[config.mk]
export PLATFORM = asap7
export DESIGN_NAME = cernbe_master_bridge_flat
export DESIGN_NICKNAME = d
export VERILOG_FILES = /design/src/rtl/cernbe_master_bridge_pkg.sv /design/src/rtl/cernbe_master_bridge_if.sv /design/src/rtl/cernbe_master_bridge_wait_timer.sv /design/src/rtl/cernbe_master_bridge.sv /design/src/flat_wrapper.sv
export SDC_FILE = /design/constraint.sdc
export NUM_CORES = 1
export LEC_CHECK = 0
export BUFFER_PORTS_ARGS = -buffer_cell BUFx2_ASAP7_75t_R
export CELL_PAD_IN_SITES_DETAIL_PLACEMENT = 1
export CELL_PAD_IN_SITES_GLOBAL_PLACEMENT = 1
export CORE_MARGIN = 0.75
export CORE_UTILIZATION = 35
export CORNER = WC
export CTS_BUF_LIST = BUFx16f_ASAP7_75t_R
export DETAILED_ROUTE_END_ITERATION = 12
export PLACE_DENSITY = 0.84
export SYNTH_ARGS = -nofsm -noshare
export SYNTH_HDL_FRONTEND = slang
export SYNTH_HIERARCHICAL = 1
export SYNTH_MINIMUM_KEEP_SIZE = 0
export SYNTH_SLANG_ARGS = --single-unit
[constraint.sdc]
# times in ps, capacitances in fF
create_clock -name clk -period 880 [get_ports clk]
set_input_delay 44 -clock clk [delete_from_list [all_inputs] [get_ports clk]]
set_output_delay 44 -clock clk [all_outputs]
set_load 2 [all_outputs]
[src/rtl/cernbe_master_bridge_pkg.sv]
// Shared types and constants for the cern-be-vme master bridge.
package cernbe_pkg;

  localparam int CERNBE_DATA_W = 32;
  localparam logic [CERNBE_DATA_W-1:0] CERNBE_ERR_DATA = 32'h0;

  typedef enum logic [2:0] {
    IDLE    = 3'd0,
    RD_WAIT = 3'd1,
    WR_WAIT = 3'd2,
    RESP    = 3'd3,
    DRAIN   = 3'd4
  } cernbe_state_t;

endpackage

[src/rtl/cernbe_master_bridge_if.sv]
// Wishbone slave port plus cern-be-vme strobe/done bus seen by the bridge.
// slave: the bridge's view. master: the surrounding system (Wishbone master
// and memory-map decoder).
interface cernbe_master_bridge_if
  import cernbe_pkg::*;
#(
  parameter int ADDR_WIDTH = 15
);
  logic                     wb_cyc_i;
  logic                     wb_stb_i;
  logic                     wb_we_i;
  logic [ADDR_WIDTH-1:2]    wb_adr_i;
  logic [CERNBE_DATA_W-1:0] wb_dat_i;
  logic [CERNBE_DATA_W-1:0] wb_dat_o;
  logic                     wb_ack_o;
  logic                     wb_err_o;
  logic [ADDR_WIDTH-1:2]    vme_addr_o;
  logic [CERNBE_DATA_W-1:0] vme_wr_data_o;
  logic                     vme_rd_mem_o;
  logic                     vme_wr_mem_o;
  logic [CERNBE_DATA_W-1:0] vme_rd_data_i;
  logic                     vme_rd_done_i;
  logic                     vme_wr_done_i;
  logic                     vme_rd_error_i;
  logic                     vme_wr_error_i;
  logic                     busy_o;

  modport slave (
    input  wb_cyc_i, wb_stb_i, wb_we_i, wb_adr_i, wb_dat_i,
    output wb_dat_o, wb_ack_o, wb_err_o,
    output vme_addr_o, vme_wr_data_o, vme_rd_mem_o, vme_wr_mem_o,
    input  vme_rd_data_i, vme_rd_done_i, vme_wr_done_i,
    input  vme_rd_error_i, vme_wr_error_i,
    output busy_o
  );

  modport master (
    output wb_cyc_i, wb_stb_i, wb_we_i, wb_adr_i, wb_dat_i,
    input  wb_dat_o, wb_ack_o, wb_err_o,
    input  vme_addr_o, vme_wr_data_o, vme_rd_mem_o, vme_wr_mem_o,
    output vme_rd_data_i, vme_rd_done_i, vme_wr_done_i,
    output vme_rd_error_i, vme_wr_error_i,
    input  busy_o
  );
endinterface

[src/rtl/cernbe_master_bridge_wait_timer.sv]
// Wait-state counter for the bridge watchdog: cleared by clr, counts up while
// en, saturates at LIMIT and flags expired there.
module cernbe_wait_timer #(
  parameter int LIMIT = 255
) (
  input  logic clk,
  input  logic rst_n,
  input  logic clr,
  input  logic en,
  output logic expired
);
  localparam int CW = $clog2(LIMIT + 1);

  logic [CW-1:0] count;

  // Count wait cycles; clear wins over enable.
  always_ff @(posedge clk) begin
    if (!rst_n || clr) begin
      count <= '0;
    end else if (en && (count != CW'(LIMIT))) begin
      count <= count + 1'b1;
    end
  end

  assign expired = (count == CW'(LIMIT));
endmodule

[src/rtl/cernbe_master_bridge.sv]
// Wishbone classic slave -> cern-be-vme strobe/done master bridge.
// One transfer in flight; each request becomes exactly one RdMem/WrMem pulse,
// and the decoder's Done/Error comes back as a one-cycle ack/err.
// Build option: define CERNBE_BRIDGE_TIMEOUT_EN to add the watchdog and the
// DRAIN state that absorbs the late answer of a timed-out transfer.
//
// state   | meaning
// IDLE    | no transfer; a cyc&stb sample starts one
// RD_WAIT | read strobed, waiting for rd done/error (or timeout)
// WR_WAIT | write strobed, waiting for wr done/error (or timeout)
// RESP    | one-cycle ack/err presented to the Wishbone master
// DRAIN   | after a timeout: swallow the late answer, bounded by the watchdog
module cernbe_master_bridge
  import cernbe_pkg::*;
#(
  parameter int ADDR_WIDTH     = 15,
  parameter int TIMEOUT_CYCLES = 255
) (
  input logic                   clk,
  input logic                   rst_n,
  cernbe_master_bridge_if.slave bus
);
  cernbe_state_t state, stateNext;

  logic accept, complete, failed;
  logic wrSel, doneIn, errIn, expired;

  logic [ADDR_WIDTH-1:2]    addrQ;
  logic [CERNBE_DATA_W-1:0] wrDataQ;
  logic [CERNBE_DATA_W-1:0] rdDataQ;
  logic                     rdMemQ, wrMemQ, ackQ, errQ;

  if ((TIMEOUT_CYCLES < 1) || (TIMEOUT_CYCLES > 65535)) begin : gBadTimeout
    $error("cernbe_master_bridge: TIMEOUT_CYCLES must be 1..65535");
  end

`ifdef CERNBE_BRIDGE_TIMEOUT_EN
  logic timerClr, timerEn, drainWr, timedOut;

  // The same counter times the WAIT phase and then the DRAIN phase.
  assign timerClr = (state == IDLE) || (state == RESP);
  assign timerEn  = (state == RD_WAIT) || (state == WR_WAIT) || (state == DRAIN);
  assign wrSel    = (state == WR_WAIT) || ((state == DRAIN) && drainWr);

  cernbe_wait_timer #(.LIMIT(TIMEOUT_CYCLES)) uTimer (
    .clk     (clk),
    .rst_n   (rst_n),
    .clr     (timerClr),
    .en      (timerEn),
    .expired (expired)
  );

  // Remember the direction and the timeout cause for the DRAIN phase.
  always_ff @(posedge clk) begin
    if (!rst_n) begin
      drainWr  <= 1'b0;
      timedOut <= 1'b0;
    end else begin
      timedOut <= complete && bus.wb_cyc_i && !doneIn && !errIn;
      if (complete) drainWr <= wrSel;
    end
  end
`else
  assign expired = 1'b0;
  assign wrSel   = (state == WR_WAIT);
`endif

  // State register.
  always_ff @(posedge clk) begin
    if (!rst_n) state <= IDLE;
    else        state <= stateNext;
  end

  // Next state and transfer events; only the matching direction completes.
  always_comb begin
    stateNext = state;
    accept    = 1'b0;
    complete  = 1'b0;
    failed    = 1'b0;
    doneIn    = wrSel ? bus.vme_wr_done_i  : bus.vme_rd_done_i;
    errIn     = wrSel ? bus.vme_wr_error_i : bus.vme_rd_error_i;
    case (state)
      IDLE: begin
        if (bus.wb_cyc_i && bus.wb_stb_i) begin
          accept    = 1'b1;
          stateNext = bus.wb_we_i ? WR_WAIT : RD_WAIT;
        end
      end
      RD_WAIT, WR_WAIT: begin
        if (doneIn || errIn || expired) begin
          complete  = 1'b1;
          failed    = errIn || !doneIn;
          stateNext = bus.wb_cyc_i ? RESP : IDLE;
        end
      end
      RESP: begin
`ifdef CERNBE_BRIDGE_TIMEOUT_EN
        stateNext = timedOut ? DRAIN : IDLE;
`else
        stateNext = IDLE;
`endif
      end
      DRAIN: begin
        if (doneIn || errIn || expired) stateNext = IDLE;
      end
      default: stateNext = IDLE;
    endcase
  end

  // Registered strobes, responses, held address/data and read data.
  always_ff @(posedge clk) begin
    if (!rst_n) begin
      rdMemQ  <= 1'b0;
      wrMemQ  <= 1'b0;
      ackQ    <= 1'b0;
      errQ    <= 1'b0;
      addrQ   <= '0;
      wrDataQ <= '0;
      rdDataQ <= '0;
    end else begin
      rdMemQ <= accept && !bus.wb_we_i;
      wrMemQ <= accept && bus.wb_we_i;
      ackQ   <= complete && bus.wb_cyc_i && !failed;
      errQ   <= complete && bus.wb_cyc_i && failed;
      if (accept) begin
        addrQ   <= bus.wb_adr_i;
        wrDataQ <= bus.wb_dat_i;
      end
      if (complete && failed)      rdDataQ <= CERNBE_ERR_DATA;
      else if (complete && !wrSel) rdDataQ <= bus.vme_rd_data_i;
    end
  end

  assign bus.vme_rd_mem_o  = rdMemQ;
  assign bus.vme_wr_mem_o  = wrMemQ;
  assign bus.vme_addr_o    = addrQ;
  assign bus.vme_wr_data_o = wrDataQ;
  assign bus.wb_ack_o      = ackQ;
  assign bus.wb_err_o      = errQ;
  assign bus.wb_dat_o      = rdDataQ;
  assign bus.busy_o        = (state != IDLE);
endmodule
[src/flat_wrapper.sv]
// flat-port wrapper written by rule: the top's interface ports become plain ports
module cernbe_master_bridge_flat import cernbe_pkg::*;
#(
  parameter int ADDR_WIDTH     = 15,
  parameter int TIMEOUT_CYCLES = 255
)
  (clk, rst_n, bus_wb_cyc_i, bus_wb_stb_i, bus_wb_we_i, bus_wb_adr_i, bus_wb_dat_i, bus_wb_dat_o, bus_wb_ack_o, bus_wb_err_o, bus_vme_addr_o, bus_vme_wr_data_o, bus_vme_rd_mem_o, bus_vme_wr_mem_o, bus_vme_rd_data_i, bus_vme_rd_done_i, bus_vme_wr_done_i, bus_vme_rd_error_i, bus_vme_wr_error_i, bus_busy_o);
  cernbe_master_bridge_if #(.ADDR_WIDTH(ADDR_WIDTH)) bus_i ();
  input logic clk;
  input logic rst_n;
  input wire logic [$bits(bus_i.wb_cyc_i)-1:0] bus_wb_cyc_i;
  input wire logic [$bits(bus_i.wb_stb_i)-1:0] bus_wb_stb_i;
  input wire logic [$bits(bus_i.wb_we_i)-1:0] bus_wb_we_i;
  input wire logic [$bits(bus_i.wb_adr_i)-1:0] bus_wb_adr_i;
  input wire logic [$bits(bus_i.wb_dat_i)-1:0] bus_wb_dat_i;
  output wire logic [$bits(bus_i.wb_dat_o)-1:0] bus_wb_dat_o;
  output wire logic [$bits(bus_i.wb_ack_o)-1:0] bus_wb_ack_o;
  output wire logic [$bits(bus_i.wb_err_o)-1:0] bus_wb_err_o;
  output wire logic [$bits(bus_i.vme_addr_o)-1:0] bus_vme_addr_o;
  output wire logic [$bits(bus_i.vme_wr_data_o)-1:0] bus_vme_wr_data_o;
  output wire logic [$bits(bus_i.vme_rd_mem_o)-1:0] bus_vme_rd_mem_o;
  output wire logic [$bits(bus_i.vme_wr_mem_o)-1:0] bus_vme_wr_mem_o;
  input wire logic [$bits(bus_i.vme_rd_data_i)-1:0] bus_vme_rd_data_i;
  input wire logic [$bits(bus_i.vme_rd_done_i)-1:0] bus_vme_rd_done_i;
  input wire logic [$bits(bus_i.vme_wr_done_i)-1:0] bus_vme_wr_done_i;
  input wire logic [$bits(bus_i.vme_rd_error_i)-1:0] bus_vme_rd_error_i;
  input wire logic [$bits(bus_i.vme_wr_error_i)-1:0] bus_vme_wr_error_i;
  output wire logic [$bits(bus_i.busy_o)-1:0] bus_busy_o;
  assign bus_i.wb_cyc_i = bus_wb_cyc_i;
  assign bus_i.wb_stb_i = bus_wb_stb_i;
  assign bus_i.wb_we_i = bus_wb_we_i;
  assign bus_i.wb_adr_i = bus_wb_adr_i;
  assign bus_i.wb_dat_i = bus_wb_dat_i;
  assign bus_wb_dat_o = bus_i.wb_dat_o;
  assign bus_wb_ack_o = bus_i.wb_ack_o;
  assign bus_wb_err_o = bus_i.wb_err_o;
  assign bus_vme_addr_o = bus_i.vme_addr_o;
  assign bus_vme_wr_data_o = bus_i.vme_wr_data_o;
  assign bus_vme_rd_mem_o = bus_i.vme_rd_mem_o;
  assign bus_vme_wr_mem_o = bus_i.vme_wr_mem_o;
  assign bus_i.vme_rd_data_i = bus_vme_rd_data_i;
  assign bus_i.vme_rd_done_i = bus_vme_rd_done_i;
  assign bus_i.vme_wr_done_i = bus_vme_wr_done_i;
  assign bus_i.vme_rd_error_i = bus_vme_rd_error_i;
  assign bus_i.vme_wr_error_i = bus_vme_wr_error_i;
  assign bus_busy_o = bus_i.busy_o;
  cernbe_master_bridge #(.ADDR_WIDTH(ADDR_WIDTH), .TIMEOUT_CYCLES(TIMEOUT_CYCLES)) u_core (.clk(clk), .rst_n(rst_n), .bus(bus_i));
endmodule
[asap7_excerpts/config.mk]
# From asap7/config.mk (excerpt)
# The design's config.mk overrides what is set with ?=.
export DONT_USE_CELLS          = *x1p*_ASAP7* *xp*_ASAP7*
export DONT_USE_CELLS          += SDF* ICG*
export MIN_ROUTING_LAYER       ?= M2
export MIN_CLK_ROUTING_LAYER   ?= M4
export MAX_ROUTING_LAYER       ?= M7
[asap7_excerpts/tech.lef]
# From asap7/lef/asap7_tech_1x_201209.lef (excerpt)
LAYER M2
  TYPE ROUTING ;
  DIRECTION HORIZONTAL ;
  WIDTH 0.018 ;
  PITCH 0.045 0.036 ;
END M2
LAYER M3
  TYPE ROUTING ;
  DIRECTION VERTICAL ;
  PITCH 0.036 ;
  WIDTH 0.018 ;
END M3
LAYER M4
  TYPE ROUTING ;
  DIRECTION HORIZONTAL ;
  PITCH 0.048 ;
  WIDTH 0.024 ;
END M4
LAYER M5
  TYPE ROUTING ;
  DIRECTION VERTICAL ;
  PITCH 0.048 ;
  WIDTH 0.024 ;
END M5
LAYER M6
  TYPE ROUTING ;
  DIRECTION HORIZONTAL ;
  PITCH 0.064 ;
  WIDTH 0.032 ;
END M6
LAYER M7
  TYPE ROUTING ;
  DIRECTION VERTICAL ;
  PITCH 0.064 ;
  WIDTH 0.032 ;
  TYPE ROUTING ;
  DIRECTION VERTICAL ;
END M7
# From asap7/lef/asap7sc7p5t_28_R_1x_220121a.lef (excerpt)
SITE asap7sc7p5t
  CLASS CORE ;
  SIZE 0.054 BY 0.270 ;
END asap7sc7p5t
[asap7_excerpts/setRC.tcl]
# From asap7/setRC.tcl (excerpt)
# kohm/um and fF/um, for estimates until the routed wires are extracted.
set_layer_rc -layer M2 -resistance 4.62311E-02 -capacitance 1.84542E-01
set_layer_rc -layer M3 -resistance 3.63251E-02 -capacitance 1.53955E-01
set_layer_rc -layer M4 -resistance 2.03083E-02 -capacitance 1.89434E-01
set_layer_rc -layer M5 -resistance 1.93005E-02 -capacitance 1.71593E-01
set_layer_rc -layer M6 -resistance 1.18619E-02 -capacitance 1.76146E-01
set_layer_rc -layer M7 -resistance 1.25311E-02 -capacitance 1.47030E-01
set_wire_rc -signal -resistance 3.23151E-02 -capacitance 1.73323E-01
set_wire_rc -clock -resistance 5.13971E-02 -capacitance 1.44549E-01
[asap7_excerpts/cells.lib]
/* Excerpt of the cell library that the flow read, with its values unchanged. It holds, for a
   selection of cell families, the type with the most total area after synthesis of the first run.
   Some cells of the worst setup path after layout of the first run are included. Delay tables are
   given for some arcs of that path. Further tables are examples, with their first few index points
   only. Units and nominal conditions, the same in each file, are given once. Other cells,
   attributes and tables are omitted. */
/* asap7/lib/NLDM/asap7sc7p5t_INVBUF_RVT_SS_nldm_220122.lib.gz */
library (asap7sc7p5t_INVBUF_RVT_SS_nldm_211120) {
  delay_model : table_lookup;
  capacitive_load_unit (1,ff);
  leakage_power_unit : "1pW";
  time_unit : "1ps";
  voltage_unit : "1V";
  nom_temperature : 100;
  nom_voltage : 0.63;
  operating_conditions (PVT_0P63V_100C) {
    process : 1;
    temperature : 100;
    voltage : 0.63;
  }
  power_lut_template (power_template_7x7_x1) {
    variable_1 : input_transition_time;
    variable_2 : total_output_net_capacitance;
  }
  cell (BUFx6f_ASAP7_75t_R) {
    area : 0.1458;
    leakage_power () {
      value : 5657.71;
    }
    pin (Y) {
      direction : output;
      function : "A";
      internal_power () {
        related_pin : "A";
        rise_power (power_template_7x7_x1) {
          index_1 ("5, 10, 20");
          index_2 ("2.88, 5.76");
          values ( \
            "0.393407, 0.41015", \
            "0.3888, 0.405204", \
            "0.377528, 0.391107" \
          );
        }
      }
    }
    pin (A) {
      direction : input;
      capacitance : 1.11924;
    }
  }
  cell (INVx1_ASAP7_75t_R) {
    area : 0.04374;
    leakage_power () {
      value : 707.158;
    }
    pin (Y) {
      direction : output;
      function : "!A";
    }
    pin (A) {
      direction : input;
      capacitance : 0.578766;
    }
  }
}
/* asap7/lib/NLDM/asap7sc7p5t_OA_RVT_SS_nldm_211120.lib.gz */
library (asap7sc7p5t_OA_RVT_SS_nldm_211120) {
  cell (OA211x2_ASAP7_75t_R) {
    area : 0.11664;
    leakage_power () {
      value : 2244.72;
    }
    pin (Y) {
      direction : output;
      function : "(A1 * B * C) + (A2 * B * C)";
    }
    pin (A1) {
      direction : input;
      capacitance : 0.452518;
    }
    pin (A2) {
      direction : input;
      capacitance : 0.481403;
    }
    pin (B) {
      direction : input;
      capacitance : 0.364942;
    }
    pin (C) {
      direction : input;
      capacitance : 0.375156;
    }
  }
}
/* asap7/lib/NLDM/asap7sc7p5t_SEQ_RVT_SS_nldm_220123.lib */
library (asap7sc7p5t_SEQ_RVT_SS_nldm_220123) {
  power_lut_template (passive_power_template_7x1) {
    variable_1 : input_transition_time;
  }
  cell (DFFHQNx1_ASAP7_75t_R) {
    area : 0.2916;
    leakage_power () {
      value : 3148.24;
    }
    pin (QN) {
      direction : output;
      function : "IQN";
    }
    pin (CLK) {
      direction : input;
      capacitance : 0.446638;
      internal_power () {
        when : "(!D * !QN)";
        fall_power (passive_power_template_7x1) {
          index_1 ("5, 10, 20");
          values ( \
            "0.451302, 0.449199, 0.445102" \
          );
        }
      }
    }
    pin (D) {
      direction : input;
      capacitance : 0.524726;
    }
    ff (IQN,IQNN) {
      clocked_on : "CLK";
      next_state : "!D";
    }
  }
}
/* asap7/lib/NLDM/asap7sc7p5t_SIMPLE_RVT_SS_nldm_211120.lib.gz */
library (asap7sc7p5t_SIMPLE_RVT_SS_nldm_211120) {
  lu_table_template (delay_template_7x7_x1) {
    variable_1 : input_net_transition;
    variable_2 : total_output_net_capacitance;
  }
  cell (NAND2x1_ASAP7_75t_R) {
    area : 0.08748;
    pin (Y) {
      direction : output;
      function : "(!A) + (!B)";
      timing () {
        related_pin : "B";
        timing_sense : negative_unate;
        timing_type : combinational;
        cell_fall (delay_template_7x7_x1) {
          index_1 ("5, 10, 20, 40, 80, 160, 320");
          index_2 ("0.72, 1.44, 2.88, 5.76, 11.52, 23.04, 46.08");
          values ( \
            "9.04854, 12.295, 18.7377, 31.3295, 56.5121, 106.926, 207.685", \
            "10.6959, 13.9157, 20.2713, 32.9274, 58.1465, 108.504, 209.284", \
            "13.6523, 17.3212, 23.6727, 36.3268, 61.5266, 111.892, 212.49", \
            "17.6222, 22.6604, 30.5918, 43.5317, 68.4885, 118.522, 219.377", \
            "22.5577, 29.4689, 40.4363, 56.6554, 82.4762, 132.469, 232.882", \
            "28.3729, 38.0318, 53.0942, 75.6394, 108.877, 159.779, 261.03", \
            "34.65, 47.8183, 68.7592, 99.8869, 144.873, 213.552, 318.866" \
          );
        }
      }
    }
    pin (A) {
      direction : input;
      capacitance : 0.924899;
    }
    pin (B) {
      direction : input;
      capacitance : 0.924444;
    }
  }
  cell (OR2x2_ASAP7_75t_R) {
    area : 0.08748;
    leakage_power () {
      value : 1874.86;
    }
    pin (Y) {
      direction : output;
      function : "(A) + (B)";
    }
    pin (A) {
      direction : input;
      capacitance : 0.473034;
    }
    pin (B) {
      direction : input;
      capacitance : 0.486821;
    }
  }
  cell (OR3x1_ASAP7_75t_R) {
    area : 0.08748;
    pin (Y) {
      direction : output;
      function : "(A) + (B) + (C)";
      timing () {
        related_pin : "A";
        timing_sense : positive_unate;
        timing_type : combinational;
        cell_rise (delay_template_7x7_x1) {
          index_1 ("5, 10, 20, 40, 80, 160, 320");
          index_2 ("0.72, 1.44, 2.88, 5.76, 11.52, 23.04, 46.08");
          values ( \
            "19.2508, 24.1277, 33.4729, 51.9733, 88.7676, 162.32, 309.397", \
            "20.996, 25.8969, 35.2861, 53.7709, 90.582, 164.125, 311.192", \
            "24.4764, 29.3513, 38.6338, 57.1479, 93.9769, 167.518, 314.589", \
            "29.8602, 34.7739, 44.2274, 62.7723, 99.6396, 173.184, 320.258", \
            "37.109, 42.1131, 51.5927, 70.1864, 107.098, 180.652, 327.74", \
            "46.7594, 51.9287, 61.4441, 80.0881, 117.126, 190.811, 337.932", \
            "58.7727, 64.4175, 74.1775, 92.8254, 129.798, 203.563, 350.795" \
          );
        }
      }
    }
    pin (A) {
      direction : input;
      capacitance : 0.549179;
    }
    pin (B) {
      direction : input;
      capacitance : 0.510903;
    }
    pin (C) {
      direction : input;
      capacitance : 0.511424;
    }
  }
}
* Yosys cells after proc, flatten, opt, wreduce, memory -nomap -nowiden
Index checks and enable logic that the tools add are counted.
Word-level totals: register bits after elaboration 84, bits in latches 0, memory bits (writable) 0, memory bits (read-only) 0, bits of input ports 86, output and inout port bits 82, logic and storage cells 48, memories kept 0
Cells by class: add/subtract/negate cells 0, multipliers 0, divide/modulo/power cells 0, magnitude comparators 0, equality and inequality tests 6, shift operators 0, mux-type cells 14, bitwise gates (word level) 1, reduce and logical (&&, ||, !) cells 19
Operator list (number):
- 3-bit 2-to-1 mux | 3
- 3-bit one-hot mux with 3 select lines | 1
- 1-bit logical AND | 8
- 1-bit 2-to-1 mux | 8
- 2-bit by 1-bit inequality test with 1-bit output, second input constant | 3
- 1-bit logical NOT | 4
- 2-bit 2-to-1 mux | 2
- 2-bit OR reduction | 2
- 3-bit by 1-bit equality test with 1-bit output, second input constant | 1
- 3-bit by 2-bit equality test with 1-bit output, second input constant | 1
- 3-bit equality test, second input constant | 1
- 3-bit logical NOT | 1
- 3-bit AND reduction | 1
- 3-bit nonzero test | 1
- 1-bit logical OR | 2
- 1-bit NOT | 1

* Depth between registers and ports, before layout
Gate-level depths: netlist of the first run.
word-level depth 8, mapped depth 7, gate-level depth less buffers 4

* Worst setup path after synthesis of the first run
Ideal clock, no wire load.
path type reg-to-reg, from register u_core.state[1], to register u_core.rdDataQ[10] (netlist: u_core/bus.wb_dat_o[10]), library setup time 26.8 ps, data arrival time 345.9 ps, required time 853.2 ps, setup slack 507.3 ps, cell stages (with the launch flop) 8, clock period less this slack 372.7 ps, cells stage by stage DFFHQNx1 > INVx2 > OR3x1 > BUFx6f > BUFx6f > NAND2x1 > OA211x2 > BUFx6f
On the way: cells in the longest elaborated chain, start to end 8, elaborated cells on any way between the ends 16
Ends and longest elaborated chain:
- from (decl) | line cernbe_master_bridge.sv:23 | cernbe_state_t state, stateNext;
- from (signal assigned) | line cernbe_master_bridge.sv:71 | else state <= stateNext;
- 3-bit by 2-bit equality test with 1-bit output | line cernbe_master_bridge.sv:65, cernbe_master_bridge.sv:82
- 1-bit 2-to-1 mux | line cernbe_master_bridge.sv:80 | doneIn = wrSel ? bus.vme_wr_done_i : bus.vme_rd_done_i;
- 1-bit logical NOT | line cernbe_master_bridge.sv:92 | failed = errIn || !doneIn;
- 1-bit logical OR | line cernbe_master_bridge.sv:92
- 1-bit 2-to-1 mux | line cernbe_master_bridge.sv:90 | if (doneIn || errIn || expired) begin
- 1-bit 2-to-1 mux | line cernbe_master_bridge.sv:82 | case (state)
- 1-bit logical AND | line cernbe_master_bridge.sv:129 | if (complete && failed) rdDataQ <= CERNBE_ERR_DATA;
- 2-bit OR reduction (no source line)
- to (signal assigned) | line cernbe_master_bridge.sv:130 | else if (complete && !wrSel) rdDataQ <= bus.vme_rd_data_i;
- to (decl) | line cernbe_master_bridge.sv:30 | logic [CERNBE_DATA_W-1:0] rdDataQ;
Parallel ways exist; a longest one is shown, timed or not. A chain may end at the register's enable or synchronous reset.

* Worst setup path after layout of the first run
from register u_core.state[1], to register u_core.rdDataQ[0] (netlist: u_core/bus.wb_dat_o[0])
The elaborated chain is that of the path after synthesis.

* The excerpt's cells in the synthesized netlist of the first run
Instances and area:
- DFFHQNx1 | number 83, area of all instances 24.203 um2
- BUFx6f | number 76, area of all instances 11.081 um2
- OA211x2 | number 79, area of all instances 9.215 um2
- OR2x2 | number 45, area of all instances 3.937 um2
- INVx1 | number 86, area of all instances 3.762 um2
- NAND2x1 | number 32, area of all instances 2.799 um2
- OR3x1 | number 2, area of all instances 0.175 um2
- types not in the excerpt (17) | number 57, area of all instances 6.240 um2
- total | number 460, area of all instances 61.411 um2

* Cell delays on the worst setup path of the routed design of the first run
With extracted wires. A load is pins plus wire; the timer also models wire resistance, so a delay can differ from the table's value at that load.
Start of the path: path type reg-to-reg, launch clock arrival 64.5 ps
Arc by arc:
- DFFHQNx1 | timing arc CLK to QN, edge in and out rise to fall, wire delay to the input 0.0 ps, input transition 15.6 ps, fanout 8, load 7.39 fF, cell delay 121.6 ps
- INVx2 | timing arc A to Y, edge in and out fall to rise, wire delay to the input 1.0 ps, input transition 100.6 ps, fanout 3, load 2.31 fF, cell delay 33.5 ps
- OR3x1 | timing arc A to Y, edge in and out rise to rise, wire delay to the input 0.2 ps, input transition 42.2 ps, fanout 21, load 17.28 fF, cell delay 134.5 ps
- BUFx3 | timing arc A to Y, edge in and out rise to rise, wire delay to the input 2.4 ps, input transition 264.3 ps, fanout 44, load 35.60 fF, cell delay 137.3 ps
- NAND2x1 | timing arc B to Y, edge in and out rise to fall, wire delay to the input 18.1 ps, input transition 199.0 ps, fanout 1, load 0.63 fF, cell delay 28.6 ps
- OA211x2 | timing arc B to Y, edge in and out fall to fall, wire delay to the input 0.1 ps, input transition 41.2 ps, fanout 1, load 0.69 fF, cell delay 61.8 ps
At the end point: data arrival time 603.7 ps, required time 936.2 ps, setup slack 332.6 ps

==> results.py, run 1 <==
metrics = {
    "route": {
        "drt-m2-wl_um": 418,
        "route.m3.wl_um": 545,
        "vias": 3781,
        "drcViolationCount": 0,
        "firstDrtPassIters": 4,
        "avgRoutedWirePerCell_um": 1.879,
        "wl_m4_um": 121,
        "drt_iter0_markers": 98,
        "totalWireLength_um": 1199,
        "antenna_left": 0,
        "vias_per_cell": 5.926,
        "maxUsedRoutingLayer": "M5",
    },
    "power": {
        "design_power_total_w": 0.0002518,
        "p_sw_w": 0.00005897,
        "p_leak_nw": 901.5,
        "clkPwrFrac": 0.412,
        "power_frac_seq": 0.406,
        "p_sw_frac": 0.2342,
        "p_int_w": 0.0001919,
        "power_density_nw_per_um2": 3805,
        "vdd_drop_max_mv": 1.038,
        "combPwrFrac": 0.181,
    },
    "floorplan": {
        "rows": 48,
        "core_area_um2": 171.5,
        "dieArea_um2": 217.4,
        "die_w_um": 14.75,
        "dieHeight_um": 14.75,
        "io_pins": 168,
        "initial_utilization": 0.3582,
    },
    "worst_setup_path": {
        "reg2reg_slack_ps": 333,
        "crit_path_start": "u_core/state[1]$_SDFFE_PN0P_",
        "reg2reg_to": "u_core/bus.wb_dat_o[0]$_SDFFE_PP0P_",
        "start_kind": "flip-flop",
        "arrival_ps": 604,
        "cp_max_fo": 44,
        "crit_type": "reg -> reg",
        "ff2ff_path_depth": 5,
        "reg2reg_from": "u_core/state[1]$_SDFFE_PN0P_",
        "crit_required_ps": 936,
        "end_kind": "flip-flop",
    },
    "layout": {
        "area_growth_pct": 7.763,
        "fillers": 1055,
        "multi_input_area_um2": 19.01,
        "finalNetCount": 623,
        "diodes": 0,
        "drive_gt1_frac": 0.5941,
        "ff_latch_area_um2": 24.20,
    },
    "clock_tree": {
        "post_cts_resized": 0,
        "clk_latency_ps": 65,
        "postCtsHoldBufs": 0,
        "cts_tree": "built",
        "cts_buffer_depth": 2,
        "path_clk_slew_ps": 16,
        "htree_num_levels": 3,
        "cts_post_setup_buffers_inserted": 0,
        "cts.sinks": 83,
        "cts_buffers": 9,
        "cts_root_buf": "BUFx16f",
    },
    "global_route": {
        "grt_pass1_vias": 4030,
        "grt_max_degree": 53,
        "globalRouteOverflowTotal": 0,
        "grt_first_pass_wirelength_um": 1819,
        "grt_usage": 0.06642,
    },
    "yosys": {
        "synthAdderAreaFrac": 0,
        "netlist_area_um2": 61.41,
        "netlist-cell-type-count": 24,
        "async_flop_share": 0,
        "yosysTopAreaCell": "DFFHQNx1",
        "yosys-top-cells-count": "INVx1, DFFHQNx1, OA211x2",
        "synth.top_cell.area_share": 0.3941,
        "synthFlopType": "DFFHQNx1",
        "synth.most_common_cell": "INVx1",
        "synth_seq_cells": 83,
        "syn-num-nets": 546,
        "synthXorXnorAreaFrac": 0,
        "synth_comb_area_leader": "buffers and inverters",
        "synth_area_per_cell_um2": 0.1335,
        "synth-compound-area-share": 0.1707,
        "yosys.area_share.simple": 0.1389,
        "yosysWarnings": 33,
        "synth_area_leaders": "DFFHQNx1, BUFx6f, OA211x2, OR2x2, INVx1",
        "postSynthCellCount": 460,
        "seq_area_frac_synth": 0.3941,
    },
    "timing": {
        "slew-limit-headroom": 0.1732,
        "period_needed_ps": 547.4,
        "finalSetupTns_ps": 0,
        "fmax_ghz": 1.827,
        "setup_viol_count_final": 0,
        "rsz0062_at_grt": "false",
        "fin_skew_ps": 3.897,
        "hold_ws_ps": 11.12,
        "report.final.hold_viol_count": 0,
        "maxSlewViolCount": 0,
        "fin_crit_sh": 0.6221,
        "setup_ws_ps": 332.6,
        "worst_pin_slew_ps": 264.6,
    },
    "place": {
        "pre_cts_slack_ps": 342.3,
        "gp_congestion": 0.5704,
        "port_buffers": 167,
        "dp_hpwl_um": 917.3,
    },
    "run": {
        "maxCapViolCount": 0,
    },
    "min_path": {
        "holdPathEnd": "u_core/bus.vme_wr_mem_o$_SDFF_PN0_",
        "whs_path_depth": 2,
        "hold_path.startpoint": "bus_wb_we_i",
        "hold_path.class": "in -> reg",
    },
    "status": {
        "outcome": "complete, no violations",
    },
}
## critical path, cell delays in order, from the launching register on
cell and delay (ps):
DFFHQNx1 122, INVx2 34, OR3x1 135, BUFx3 137, NAND2x1 29, OA211x2 62
## power by group through the flow
stage / Clock [W] / Sequential (W) / Combinational, W
detailed placement: 0 / 0.000105 / 0.0000459
global placement: 0 / 0.000104 / 0.0000448
CTS: 0.000105 / 0.000102 / 0.0000461
floorplan: 0 / 0.000104 / 0.0000491
global route: 0.000108 / 0.000103 / 0.0000481
finish: 0.000104 / 0.000102 / 0.0000456
## cell usage in the layout, fill, tap and decap left out, types with 4 or more instances in the layout
master	count
BUFx2	170
INVx1	87
DFFHQNx1	83
OA211x2	79
OR2x2	45
NAND2x1	32
BUFx16f	11
INVx2	6
AO22x1	4
AND3x1	4
## how the worst max path moves through the flow
stage | cells after the start | slack (ps) | to
after floorplan | 7 | 507 | u_core/bus.wb_dat_o[10]$_SDFFE_PP0P_
after global placement | 4 | 352 | u_core/bus.vme_wr_data_o[8]$_SDFFE_PN0P_
after detailed placement | 4 | 342 | u_core/bus.wb_dat_o[25]$_SDFFE_PP0P_
after CTS | 5 | 340 | u_core/bus.wb_dat_o[16]$_SDFFE_PP0P_
after global routing | 5 | 314 | u_core/bus.wb_dat_o[21]$_SDFFE_PP0P_
final | 5 | 333 | u_core/bus.wb_dat_o[0]$_SDFFE_PP0P_
## logic make-up after synthesis
group	after synthesis
AND/OR/NAND/NOR	95
buffers and inverters	193
AO/OA/AOI/OAI	89
flip-flops	83
## area by class of cell
class | count | area share
Inverter | 88 | 0.05860
Clock buffer | 11 | 0.05332
Tap cell | 96 | 0.04230
Multi-Input combinational cell | 184 | 0.2873
Timing Repair Buffer | 171 | 0.1886
Sequential cell | 83 | 0.3657
Clock inverter | 5 | 0.004186
## metrics by stage
| stage | utilization | area, um2 | cells |
|---|---|---|---|
| global placement | 0.3638 | 62.37 | 622 |
| global route | 0.3860 | 66.18 | 638 |
| detailed placement | 0.3638 | 62.37 | 622 |
| finish | 0.3860 | 66.18 | 638 |
| floorplan | - | 61.41 | 460 |
| CTS | 0.3860 | 66.18 | 638 |
## flip-flops by register name, indices dropped and copies added, names as in the netlist
| signal | flops |
|---|---|
| u_core/bus.wb_dat_o | 32 |
| u_core/bus.wb_err_o | 1 |
| u_core/bus.wb_ack_o | 1 |
| u_core/bus.vme_rd_mem_o | 1 |
| u_core/bus.vme_wr_mem_o | 1 |
| u_core/bus.vme_addr_o | 13 |
| u_core/state | 2 |
| u_core/bus.vme_wr_data_o | 32 |
## routing by layer
layer  up-vias  track usage
M5           0      0.04038
M2        1890       0.1244
M4         120      0.03349
M3         238       0.1294
M6           0            0
M7           -            0
M1        1533            -
Note: power is estimated with default switching activity, not from simulation.
==> inputs of run 2 (changes only) <==
- PLACE_DENSITY: 0.84 -> 0.87
- clock period: 880 -> 465 ps (I/O delays scaled with it)
==> run 2 against run 1 <==
  * Via count increased by 0.93%
  * Worst setup slack got worse by 280 ps
  * Power increased by 83%
  * Routed wire length decreased by 0.33%
  * Sequential share of layout area about the same
  * Clock power increased by 73%
  * Register-to-register slack got worse by 280 ps
  * Hold slack got worse by 3.5 ps
  * Die area unchanged
  * Largest power group is now registers
==> results.py, run 2 (same netlist as run 1, synthesis figures left out) <==
metrics = {
    "status": {
        "outcome": "complete, no violations",
    },
    "floorplan": {
        "rows": 48,
        "io_pins": 168,
        "dieHeight_um": 14.75,
        "core_area_um2": 171.5,
        "dieArea_um2": 217.4,
        "initial_utilization": 0.3582,
        "die_w_um": 14.75,
    },
    "place": {
        "pre_cts_slack_ps": 54.43,
        "port_buffers": 167,
        "dp_hpwl_um": 906.4,
        "gp_congestion": 0.5748,
    },
    "worst_setup_path": {
        "cp_max_fo": 64,
        "crit_type": "reg -> reg",
        "start_kind": "flip-flop",
        "crit_buf_inv": 2,
        "crit_required_ps": 508,
        "ff2ff_path_depth": 5,
        "end_kind": "flip-flop",
        "arrival_ps": 460,
        "crit_path_max_incr_delay_ps": 126,
        "crit_path_cell_trace": "INVx2, OR3x1, BUFx6f, NAND2x1, OA211x2",
        "critPathSlowestCell": "DFFHQNx1",
        "cp_top_family": "flip-flops",
        "crit_cells": 5,
    },
    "layout": {
        "area_growth_pct": 7.787,
        "drive_gt1_frac": 0.5989,
        "diodes": 0,
        "final_common_cell": "BUFx2",
        "fillers": 1049,
        "final_core_util": 0.3861,
        "finalNetCount": 627,
        "final_cell_mix": "BUFx2, INVx1, DFFHQNx1",
    },
    "global_route": {
        "grt_pass1_vias": 3957,
        "grt_usage": 0.06772,
        "grt_max_degree": 65,
        "globalRouteOverflowTotal": 0,
        "grt_first_pass_wirelength_um": 1834,
    },
    "clock_tree": {
        "cts_tree": "built",
        "cts_post_setup_buffers_inserted": 0,
        "htree_num_levels": 3,
        "postCtsHoldBufs": 2,
        "cts_buffer_depth": 2,
        "post_cts_resized": 0,
        "cts.sinks": 83,
        "cts_buffers": 9,
        "clk_latency_ps": 65,
        "cts_root_buf": "BUFx16f",
        "path_clk_slew_ps": 18,
    },
    "timing": {
        "worst_pin_slew_ps": 221.6,
        "slew-limit-headroom": 0.3076,
        "rsz0062_at_grt": "false",
        "setup_ws_ps": 47.60,
        "setup_viol_count_final": 0,
        "fin_crit_sh": 0.8976,
        "fmax_ghz": 2.396,
        "maxSlewViolCount": 0,
        "report.final.hold_viol_count": 0,
        "hold_ws_ps": 7.599,
        "fin_skew_ps": 3.735,
        "finalSetupTns_ps": 0,
        "period_needed_ps": 417.4,
    },
    "route": {
        "drcViolationCount": 0,
        "vias": 3816,
        "vias_per_cell": 5.944,
        "drt_iter0_markers": 98,
        "antenna_left": 0,
        "avgRoutedWirePerCell_um": 1.861,
        "firstDrtPassIters": 4,
        "totalWireLength_um": 1195,
    },
    "min_path": {
        "whs_path_depth": 2,
        "hold_path.class": "in -> reg",
    },
    "power": {
        "p_leak_nw": 900.4,
        "power_density_nw_per_um2": 6948,
        "vdd_drop_max_mv": 1.665,
    },
    "run": {
        "maxCapViolCount": 0,
    },
}
-- run 2: cell type report --
class / count / area [um2] / share of cell area
repair buffers: 175 / 12.87 / 0.1945
clock buffers: 9 / 2.887 / 0.04361
multi-input cells: 184 / 19.01 / 0.2872
flip-flops and latches: 83 / 24.20 / 0.3656
well taps: 96 / 2.799 / 0.04229
inverters: 88 / 3.878 / 0.05859
clock inverters: 7 / 0.5395 / 0.008150
-- run 2: power by group --
part           internal (W)  switching [W]
sequential         0.000187     0.00000597
combinational     0.0000479      0.0000378
clock              0.000109      0.0000714
-- run 2: worst register-to-register path, stage by stage (launching register included) --
cell and delay, ps:
DFFHQNx1 126, INVx2 36, OR3x1 52, BUFx6f 52, NAND2x1 82, OA211x2 46
-- run 2: per-layer routing --
layer  global-route usage  vias to the layer above  wire length [um]
M1                      -                     1541                 -
M2                 0.1299                     1941               436
M6                      0                        0                 0
M7                      0                        -                 0
M4                0.03368                      114               121
M3                 0.1280                      220               534
M5                0.04329                        0               104
-- run 2: through the flow --
step | area, um2 | instances | total power, W
after floorplan | 61.41 | 460 | 0.0002888
after global placement | 62.62 | 624 | 0.0002818
after detailed placement | 62.62 | 624 | 0.0002840
after CTS | 66.19 | 642 | 0.0004634
after global routing | 66.19 | 642 | 0.0004738
final | 66.19 | 642 | 0.0004599
-- run 2: final timing paths --
check	from	endpoint	slack, ps
worst max-delay path	u_core/state[1]$_SDFFE_PN0P_	u_core/bus.wb_dat_o[4]$_SDFFE_PP0P_	48
worst min register to register	u_core/bus.wb_dat_o[2]$_SDFFE_PP0P_	u_core/bus.wb_dat_o[2]$_SDFFE_PP0P_	124
worst min-delay path	bus_vme_rd_data_i[15]	u_core/bus.wb_dat_o[15]$_SDFFE_PP0P_	8
worst max register to register	u_core/state[1]$_SDFFE_PN0P_	u_core/bus.wb_dat_o[4]$_SDFFE_PP0P_	48
